## config.mk

```make
export PLATFORM = ihp-sg13g2
export DESIGN_NAME = prbs_loss_monitor
export DESIGN_NICKNAME = d
export VERILOG_FILES = /design/src/rtl/prbs_loss_monitor.sv
export SDC_FILE = /design/constraint.sdc
export NUM_CORES = 1
export LEC_CHECK = 0
export ABC_AREA = 1
export BUFFER_PORTS_ARGS = -buffer_cell sg13g2_buf_2
export CORE_AREA = 20 20 83 86
export CTS_BUF_LIST = sg13g2_buf_16
export CTS_CLUSTER_DIAMETER = 100
export DETAILED_ROUTE_END_ITERATION = 16
export DIE_AREA = 0 0 103 106
export GPL_ROUTABILITY_DRIVEN = 0
export HOLD_SLACK_MARGIN = 0.1
export PLACE_DENSITY_LB_ADDON = 0.3
export RECOVER_POWER = 100
export SETUP_SLACK_MARGIN = 0.02
export SLEW_MARGIN = 20
export SYNTH_ARGS = -nofsm -noshare
export SYNTH_HDL_FRONTEND = slang
export SYNTH_SLANG_ARGS = --single-unit
```

## constraint.sdc

```tcl
create_clock -name clk -period 1.1 [get_ports clk]
set_input_delay 0.22 -clock clk [delete_from_list [all_inputs] [get_ports clk]]
set_output_delay 0.22 -clock clk [all_outputs]
set_load 0.005 [all_outputs]
```

## src/rtl/prbs_loss_monitor.sv

```systemverilog
// Windowed error monitor: emits a combinational loss pulse on the sample that
// brings the window error count to LOSS_THR; counters restart per window.
module prbs_loss_monitor #(
  parameter int LOSS_WIN = 64,
  parameter int LOSS_THR = 8
) (
  input  logic clk,
  input  logic rst,
  input  logic sample,
  input  logic error,
  input  logic restart,
  output logic loss
);

  localparam int WIN_W = $clog2(LOSS_WIN + 1);
  localparam int THR_W = $clog2(LOSS_THR + 1);

  logic [WIN_W-1:0] win_cnt_q, win_cnt_d, win_next;
  logic [THR_W-1:0] err_cnt_q, err_cnt_d, err_next;

  assign win_next = win_cnt_q + 1'b1;
  assign err_next = err_cnt_q + THR_W'(error);

  always_comb begin
    win_cnt_d = win_cnt_q;
    err_cnt_d = err_cnt_q;
    loss      = 1'b0;
    if (restart) begin
      win_cnt_d = '0;
      err_cnt_d = '0;
    end else if (sample) begin
      // The threshold test comes first so an error on the last sample of a
      // window still counts toward that window.
      if (err_next == THR_W'(LOSS_THR)) begin
        loss      = 1'b1;
        win_cnt_d = '0;
        err_cnt_d = '0;
      end else if (win_next == WIN_W'(LOSS_WIN)) begin
        win_cnt_d = '0;
        err_cnt_d = '0;
      end else begin
        win_cnt_d = win_next;
        err_cnt_d = err_next;
      end
    end
  end

  always_ff @(posedge clk or negedge rst) begin
    if (!rst) begin
      win_cnt_q <= '0;
      err_cnt_q <= '0;
    end else begin
      win_cnt_q <= win_cnt_d;
      err_cnt_q <= err_cnt_d;
    end
  end

endmodule

```

==> results_dict.tcl, run 1 <==
set metrics [dict create \
    outcome "finished with violations" \
    violations "negative setup slack" \
    die_x_um 103 \
    routed_wl_mm 1.76 \
    hp-class "flip-flop to flip-flop" \
    port_buffers 5 \
    max_freq_mhz 907 \
    start_kind "flip-flop" \
    max-vdd-ir-drop_uv 3390 \
    vias_per_cell 5.44 \
    synth_top_area_cell "dfrbpq_1" \
    critPathSlowestCell "dfrbpq_2" \
    n_antenna_cell 0 \
    io_pins 6 \
    finalNonFillerCells 91 \
    wl_per_cell_um 19.4 \
    grt_first_pass_wirelength_mm 2.91 \
    antenna_found_initial 0 \
    areaGrowthSynthToFinish_pct 23.4 \
    cpMostUsedCell "nand2_2" \
    final-hold-violation-count 0 \
    maxSlewViolCount 0 \
    die_h_um 106 \
    grt_pass1_vias 514 \
    setup_tns_ns -0.00312 \
    fin_util_pct 35.8 \
    grt_start_max_net_pins 8 \
    synth.area.top_cells "dfrbpq_1 49%, nand2_1 11%, xnor2_1 8.0%, a21oi_1 7.5%, inv_1 4.5%" \
    dpl.hpwl_mm 1.29 \
    drc 0 \
    max_cap_violations 0 \
    dp_cells 87 \
    worst_setup_path_end_kind "primary output" \
    drive_gt1_share_pct 19.8 \
    layout.nets 97 \
    criticalPathCategory "flip-flop to primary output" \
    ys.flop_type "dfrbpq_1" \
    cp_data_required_time_ns 0.88 \
    core-area_um2 3770 \
    rows 16 \
    worst_clock_skew_ns 0.000620 \
    syn_avg_cell_area_um2 14.6 \
    track_usage_pct 2.49 \
    ys_ff_latch 11 \
    worst_slack_ns -0.00312 \
    grtUsagemetal2_pct 6.02 \
    synthMostInstantiatedCell "nand2_1" \
    ys_seq_area_share_pct 49.3 \
    postCtsSetupRepairBufs 0 \
    post_synth_num_cell_types 14 \
    slew_headroom_pct 92.9 \
    period_needed_ns 1.10 \
    grt_util_metal4_pct 0 \
    clk_path_buf_depth 2 \
    drtAntennaViolNets 0 \
    fin_crit_sh_pct 100 \
    grt_most_used_layer "Metal2" \
    cp_cell_sequence "nand3_1, nand2_1, nand2_2, nor2_2, nand2_2, nor3_2, buf_2" \
    path_clk_slew_ns 0.02 \
    grt_util_metal3_pct 4.18 \
    rsz0062_at_grt "true" \
    synth_common_cells "16 x nand2_1, 11 x dfrbpq_1, 9 x a21oi_1, 9 x inv_1, 6 x xnor2_1" \
    tapCellCount 0 \
    netlist_instances 75 \
    fanout_violations 0 \
    cts_tree "done" \
    fillerInstances 248 \
    cp_max_fo 4 \
    worstPathArrival_ns 0.88 \
    final-setup-viol-count 1 \
    max_slew.worst_pin.slew_ns 0.178 \
    drt-initial-drc-count 36 \
    power.density_nw_per_um2 877 \
    clockRootBuffer "buf_16" \
    critical-path-max-stage-delay_ns 0.20 \
    yosys.area.top_type_share_pct 49.3 \
    die-area_um2 10900 \
    syn-num-nets 80 \
    gr-total-overflow 0 \
    htree_num_levels 1 \
    cts_num_sinks 11 \
    initial_utilization_pct 29.0 \
    numCtsBuffers 3 \
    p_leak_uw 0.157 \
    num_vias 495 \
    clock_latency_ns 0.12 \
    firstDrtPassIters 4 \
    syn-cell-area_um2 1090 \
    ys.warnings.count 1 \
]
## sequential cells by signal, summed over array words and instances (netlist names)
signal,count
err_cnt_q,4
win_cnt_q,7
## cells by family after synthesis
family	after synthesis	share of synthesized area, %
and+or+nand+nor	35	26.7
AOI/OAI and AO/OA	14	11.6
DFF	11	49.3
buffers and inverters	9	4.48
xor gates and xnor gates	6	7.96
## critical path: cells and delay by family, from the launching register on
| family | cells | cell delay (ns) |
|---|---|---|
| buf+inv | 1 | 0.10 |
| flops | 1 | 0.20 |
| simple gates | 6 | 0.46 |
## repair_timing
action,in CTS,in global routing
setup endpoints to repair,1,2
gates resized for setup,4,1
pin swaps,2,1
cloned,0,0
hold buffers,0,0
## layout by cell type, fill, tap and decap left out, drive strengths merged
cell type and instances:
nor3 2, nand2 19, o21ai 5, and2 1
nor2 7, a21oi 9, inv 10, or2 1
buf 15, dfrbpq 11, nand3 4, xnor2 6
nand2b 1
## report_power, final
part           total [µW]  internal, µW  switching, µW
sequential            586           575           11.4
combinational        75.4          33.0           42.4
clock                 522           399            123
total                1180          1010            177
## routing by layer
| layer | wire (µm) | part of all wire (%) | vias to the layer above |
|---|---|---|---|
| Metal1 | - | - | 282 |
| Metal2 | 909 | 52 | 209 |
| Metal3 | 826 | 47 | 4 |
| Metal4 | 26 | 1.5 | 0 |
| Metal5 | 0 | 0 | - |
## worst paths after layout
path / depth (start not counted) / from / slack (ns) / end
max: 7 / err_cnt_q[0] / -0.003 / loss
min: 2 / win_cnt_q[6] / 0.27 / win_cnt_q[6]
max reg2reg: 9 / err_cnt_q[0] / 0.16 / win_cnt_q[2]
min reg2reg: 2 / win_cnt_q[6] / 0.27 / win_cnt_q[6]
max in group asynchronous: 2 / rst / 0.47 / win_cnt_q[4]
min in group asynchronous: 1 / rst / 0.39 / err_cnt_q[0]
## area by class of cell
class | count | area (µm²) | share of cell area, %
flip-flops and latches | 11 | 541 | 40.1
clock inverters | 1 | 5.44 | 0.403
inverters | 9 | 49.0 | 3.63
multi-input cells | 55 | 524 | 38.8
repair buffers | 12 | 94.3 | 6.99
clock buffers | 3 | 136 | 10.1
## stage by stage
step	hold WS [ns]	worst slack [ns]	power, µW	instance area [µm²]
after detailed placement	0.266	0.0143	662	1190
after global routing	0.295	-0.0694	1220	1350
final	0.271	-0.00312	1180	1350
after global placement	0.262	-0.00427	662	1190
after floorplan	0.249	0.202	633	1090
after CTS	0.276	-0.00234	1190	1350
Note: power is estimated with default switching activity, not from simulation.
==> inputs of run 2 (changes only) <==
- ABC_AREA: 1 -> unset
- CAP_MARGIN: unset -> 20
==> run 2 against run 1 <==
Compared with the run above: the flow now finishes without violations; register-to-register slack better by 0.08 ns; hold slack got worse by 0.0040 ns; first-iteration DRC count is 25% lower; critical endpoint unchanged; highest routed layer is now Metal3.
==> results_dict.tcl, run 2 <==
set metrics [dict create \
    outcome "finished, final reports clean" \
    fin_crit_sh_pct 90.4 \
    numCtsBuffers 3 \
    routed_wl_mm 1.55 \
    worstPathArrival_ns 0.77 \
    firstDrtPassIters 2 \
    fanout_violations 0 \
    hp-class "primary input to flip-flop" \
    htree_num_levels 1 \
    clock_latency_ns 0.12 \
    areaGrowthSynthToFinish_pct 15.6 \
    layout.nets 84 \
    grt_start_max_net_pins 8 \
    power.density_nw_per_um2 891 \
    ys_seq_area_share_pct 48.8 \
    dpl.hpwl_mm 1.20 \
    die-area_um2 10900 \
    reg_top3 "win_cnt_q x7, err_cnt_q x4" \
    ys_ff_latch 11 \
    die_h_um 106 \
    p_leak_uw 0.161 \
    worst_clock_skew_ns 0.000407 \
    max_cap_violations 0 \
    drc 0 \
    postCtsSetupRepairBufs 0 \
    track_usage_pct 2.44 \
    setup_tns_ns 0 \
    rows 16 \
    rsz0062_at_grt "false" \
    initial_utilization_pct 29.3 \
    maxSlewViolCount 0 \
    max_freq_mhz 1010 \
    gr-total-overflow 0 \
    grt_first_pass_wirelength_mm 2.79 \
    num_vias 459 \
    worst_slack_ns 0.106 \
    synth_xor_area_share_pct 7.88 \
    synth-compound-area-share_pct 8.53 \
    netlist_instances 67 \
    grt_pass1_vias 513 \
    cts.repair.resized 0 \
    syn_avg_cell_area_um2 16.5 \
    synth.area.top_cells "dfrbpq_1 49%, nor2_1 7.9%, xnor2_1 6.6%, nor3_1 4.1%, a21oi_1 3.3%" \
    postCtsHoldBufs 0 \
    port_buffers 5 \
    ys.warnings.count 1 \
    cts_tree "done" \
    top_register "win_cnt_q" \
    worst_setup_path_end_kind "primary output" \
    drtAntennaViolNets 0 \
    start_kind "flip-flop" \
    io_pins 6 \
    syn-num-nets 72 \
    core-area_um2 3770 \
    vias_per_cell 5.88 \
    wl_per_cell_um 19.9 \
    path_clk_slew_ns 0.02 \
    cp_max_fo 5 \
    drive_gt1_share_pct 10.3 \
    clk_path_buf_depth 2 \
    yosys.area_share.simple_pct 29.1 \
    yosys.area.top_type_share_pct 48.8 \
    final-setup-viol-count 0 \
    tapCellCount 0 \
    pre_cts_ws_ns 0.113 \
    syn-cell-area_um2 1100 \
    period_needed_ns 0.994 \
    synthMuxAreaShare_pct 1.64 \
    n_antenna_cell 0 \
    synthMostInstantiatedCell "nor2_1" \
    layout_common_cells "12 x nor2_1, 10 x dfrbpq_1" \
    max_slew.worst_pin.slew_ns 0.182 \
    largest_register_ffs 7 \
    cp_data_required_time_ns 0.88 \
    ys.flop_type "dfrbpq_1" \
    power.total_uw 1140 \
    max-vdd-ir-drop_uv 2900 \
    synth_comb_area_leader "simple AND/OR/NAND/NOR gates" \
    post_synth_num_cell_types 24 \
    die_x_um 103 \
    cts_num_sinks 11 \
    slew_headroom_pct 92.7 \
    layout.cells.most_common "nor2_1" \
    synth_common_cells "12 x nor2_1, 11 x dfrbpq_1, 5 x nor3_1, 5 x xnor2_1" \
    criticalPathCategory "flip-flop to primary output" \
    clockRootBuffer "buf_16" \
    drt-initial-drc-count 27 \
    final-hold-violation-count 0 \
    synth_top_area_cell "dfrbpq_1" \
    antenna_found_initial 0 \
]
[run 2: cell count changes in the layout (fill, tap and decap cells not counted), sizes merged, moves of 2 or more]
cell,delta
nand2,-15
inv,-5
nor2,+5
a21oi,-4
buf,-4
o21ai,-4
nor3,+3
a22oi,+2
nand2b,+2
nand3,-2
nor2b,+2
[run 2: report_power, final]
group          switching [µW]  internal (µW)  total, µW
Clock                     124            399        523
Combinational            25.8           21.8       47.5
Sequential               8.72            559        568
Total                     158            980       1140
[run 2: logic make-up (layout without fill, tap and decap cells)]
family,Yosys count,count (layout)
flip-flops,11,11
XOR/XNOR,6,6
buffers and inverters,5,16
multiplexers,1,1
AND/OR/NAND/NOR,35,35
AO/OA/AOI/OAI,9,9
[run 2: area by class of cell]
type,instances,area [µm²]
Multi-Input combinational cell,51,510
Clock inverter,1,5.44
Sequential cell,11,541
Timing Repair Buffer,8,63.5
Inverter,4,21.8
Clock buffer,3,136
Fill cell,250,2500
[run 2: final timing paths]
check | start | to | slack (ns) | cells after the start
min | restart | err_cnt_q[1] | 0.27 | 2
min reg2reg | err_cnt_q[3] | err_cnt_q[3] | 0.28 | 2
min in group asynchronous | rst | err_cnt_q[1] | 0.39 | 1
max reg2reg | err_cnt_q[2] | win_cnt_q[5] | 0.24 | 4
max | err_cnt_q[2] | loss | 0.11 | 4
max in group asynchronous | rst | win_cnt_q[5] | 0.47 | 2
[run 2: stage by stage]
step                std cells  instance area, µm²  utilization (%)  hold slack, ns
floorplan                  67                1100                -           0.261
global placement           74                1150             30.4           0.276
detailed placement         74                1150             30.4           0.279
CTS                        78                1290             34.2           0.261
global route               78                1280             33.8           0.288
finish                     78                1280             33.8           0.267
[run 2: layer usage]
layer / wire (µm) / global-route usage (%)
Metal5: 0 / 0
Metal4: 0 / 0
Metal3: 710 / 4.05
Metal2: 844 / 5.98
[run 2: critical path, stage by stage, from the launching register on]
cell and delay [ns]:
dfrbpq_1 0.22, and4_1 0.19, a22oi_1 0.08, nor2_1 0.07, buf_1 0.09
==> inputs of run 3 (changes only) <==
- CORE_AREA: 20 20 83 86 -> 17 17 80 83
- CTS_CLUSTER_SIZE: unset -> 6
- DIE_AREA: 0 0 103 106 -> 0 0 97 100
- PLACE_DENSITY_LB_ADDON: 0.3 -> unset
==> run 3 against run 2 <==
Compared with the run above: critical path depth is the same; largest cell class unchanged; combinational power is essentially flat; cell area shrank 0.57%; utilization shrank 0.19 points; sequential share of layout area grew 0.099 points; register-to-register slack lost 0.03 ns; critical endpoint unchanged.
==> results_dict.tcl, run 3 (same netlist as run 2, synthesis figures left out) <==
set metrics [dict create \
    port_buffers 5 \
    worst_setup_path_end_kind "primary output" \
    multi_input_area_um2 510 \
    clockRootBuffer "buf_16" \
    start_kind "flip-flop" \
    die_h_um 100 \
    design_area_um2 1270 \
    initial_utilization_pct 29.3 \
    htree_num_levels 1 \
    track_usage_pct 2.71 \
    fanout_violations 0 \
    routed-wl-metal3_um 664 \
    cts_num_sinks 11 \
    firstDrtPassIters 4 \
    seq_area_um2 539 \
    cts.repair.resized 0 \
    sw_frac_of_total_pct 14.0 \
    num_vias 460 \
    layout_common_cells "12 x nor2_1, 11 x dfrbpq_1" \
    fin_util_pct 33.7 \
    p_leak_uw 0.161 \
    layout.nets 83 \
    io_pins 6 \
    fin_crit_sh_pct 91.2 \
    cts_tree "done" \
    worst_clock_skew_ns 0.000200 \
    drt-initial-drc-count 19 \
    max_slew.worst_pin.slew_ns 0.188 \
    pre_cts_ws_ns 0.117 \
    core-area_um2 3770 \
    gr-total-overflow 0 \
    crit_start "err_cnt_q[1]" \
    layout.cells.most_common "nor2_1" \
    largest_register_ffs 7 \
    final-hold-violation-count 0 \
    tapCellCount 0 \
    maxSlewViolCount 0 \
    max-vdd-ir-drop_uv 3360 \
    rows 16 \
    slew_headroom_pct 92.5 \
    drive_gt1_share_pct 10.4 \
    top_register "win_cnt_q" \
    wl_per_cell_um 20.5 \
    period_needed_ns 1.00 \
    grt_pass1_vias 464 \
    die-area_um2 9700 \
    outcome "finished, final reports clean" \
    clockPowerShare_pct 46.0 \
    antenna_found_initial 0 \
    drtAntennaViolNets 0 \
    reg_top3 "win_cnt_q x7, err_cnt_q x4" \
    areaGrowthSynthToFinish_pct 14.9 \
    grt_first_pass_wirelength_mm 2.73 \
    criticalPathCategory "flip-flop to primary output" \
    max_cap_violations 0 \
    max_freq_mhz 996 \
    fillerInstances 249 \
    seqPwrFrac_pct 49.8 \
    n_antenna_cell 0 \
    dpl-instance-area_um2 1140 \
    cp_max_fo 6 \
    power_frac_comb_pct 4.2 \
    netSwitchingPower_uw 160 \
    postCtsSetupRepairBufs 0 \
    vias_per_cell 5.97 \
    hp-class "primary input to flip-flop" \
    path_clk_slew_ns 0.02 \
    die_x_um 97 \
    wl_metal2_um 897 \
    worst_slack_ns 0.0963 \
    setup_tns_ns 0 \
    worstPathArrival_ns 0.78 \
    grt_start_max_net_pins 8 \
    routed_wl_mm 1.58 \
    numCtsBuffers 3 \
    intPower_uw 979 \
    postCtsHoldBufs 0 \
    power.density_nw_per_um2 896 \
    final-setup-viol-count 0 \
    dpl.hpwl_mm 1.20 \
    wl_metal4_um 15 \
    clock_latency_ns 0.12 \
    rr_startpoint "win_cnt_q[0]" \
    rsz0062_at_grt "false" \
    drc 0 \
    clk_path_buf_depth 2 \
    worstHoldStart "restart" \
    cp_data_required_time_ns 0.88 \
]
[run 3: changes by cell type in the layout (fill, tap and decap cells not counted)]
cell	delta
buf_1	-2
buf_2	+1
dfrbpq_1	+1
dfrbpq_2	-1
[run 3: through the flow]
stage | cells | total power (µW) | hold slack, ns
after global routing | 77 | 1170 | 0.280
after floorplan | 67 | 603 | 0.261
after CTS | 77 | 1150 | 0.266
after global placement | 73 | 619 | 0.274
after detailed placement | 73 | 621 | 0.286
final | 77 | 1140 | 0.272
[run 3: worst max-delay path, stage by stage, from the launching register on]
cell      delay (ns)
dfrbpq_1        0.23
and4_1          0.19
a22oi_1         0.08
nor2_1          0.07
buf_2           0.09
[run 3: layer usage]
| layer | up-vias | track usage, % | part of all wire [%] |
|---|---|---|---|
| Metal2 | 203 | 7.41 | 57 |
| Metal5 | - | 0 | 0 |
| Metal1 | 254 | - | - |
| Metal3 | 3 | 3.95 | 42 |
| Metal4 | 0 | 0 | 0.95 |
[run 3: layout make-up]
| class | instances | area share [%] |
|---|---|---|
| inverter | 4 | 1.71 |
| clock inverter | 1 | 0.429 |
| clock buffer | 3 | 10.7 |
| timing repair buffer | 7 | 4.57 |
| sequential | 11 | 42.4 |
| multi-input combinational | 51 | 40.1 |
[run 3: power by group through the flow]
stage                     Clock [µW]  Combinational (µW)  Sequential, µW
after detailed placement           0                49.2             572
final                            523                47.7             567
after floorplan                    0                33.8             569
after global placement             0                48.8             571
after global routing             544                53.4             568
after CTS                        530                50.0             568
[run 3: path summary, 6_finish.rpt]
check	to	slack, ns	cells past startpoint
setup / recovery	loss	0.1	4
hold / removal	err_cnt_q[2]	0.27	2
setup reg to reg	err_cnt_q[1]	0.21	4
hold reg to reg	err_cnt_q[3]	0.29	2
max in group asynchronous	win_cnt_q[5]	0.47	2
min in group asynchronous	win_cnt_q[2]	0.42	1
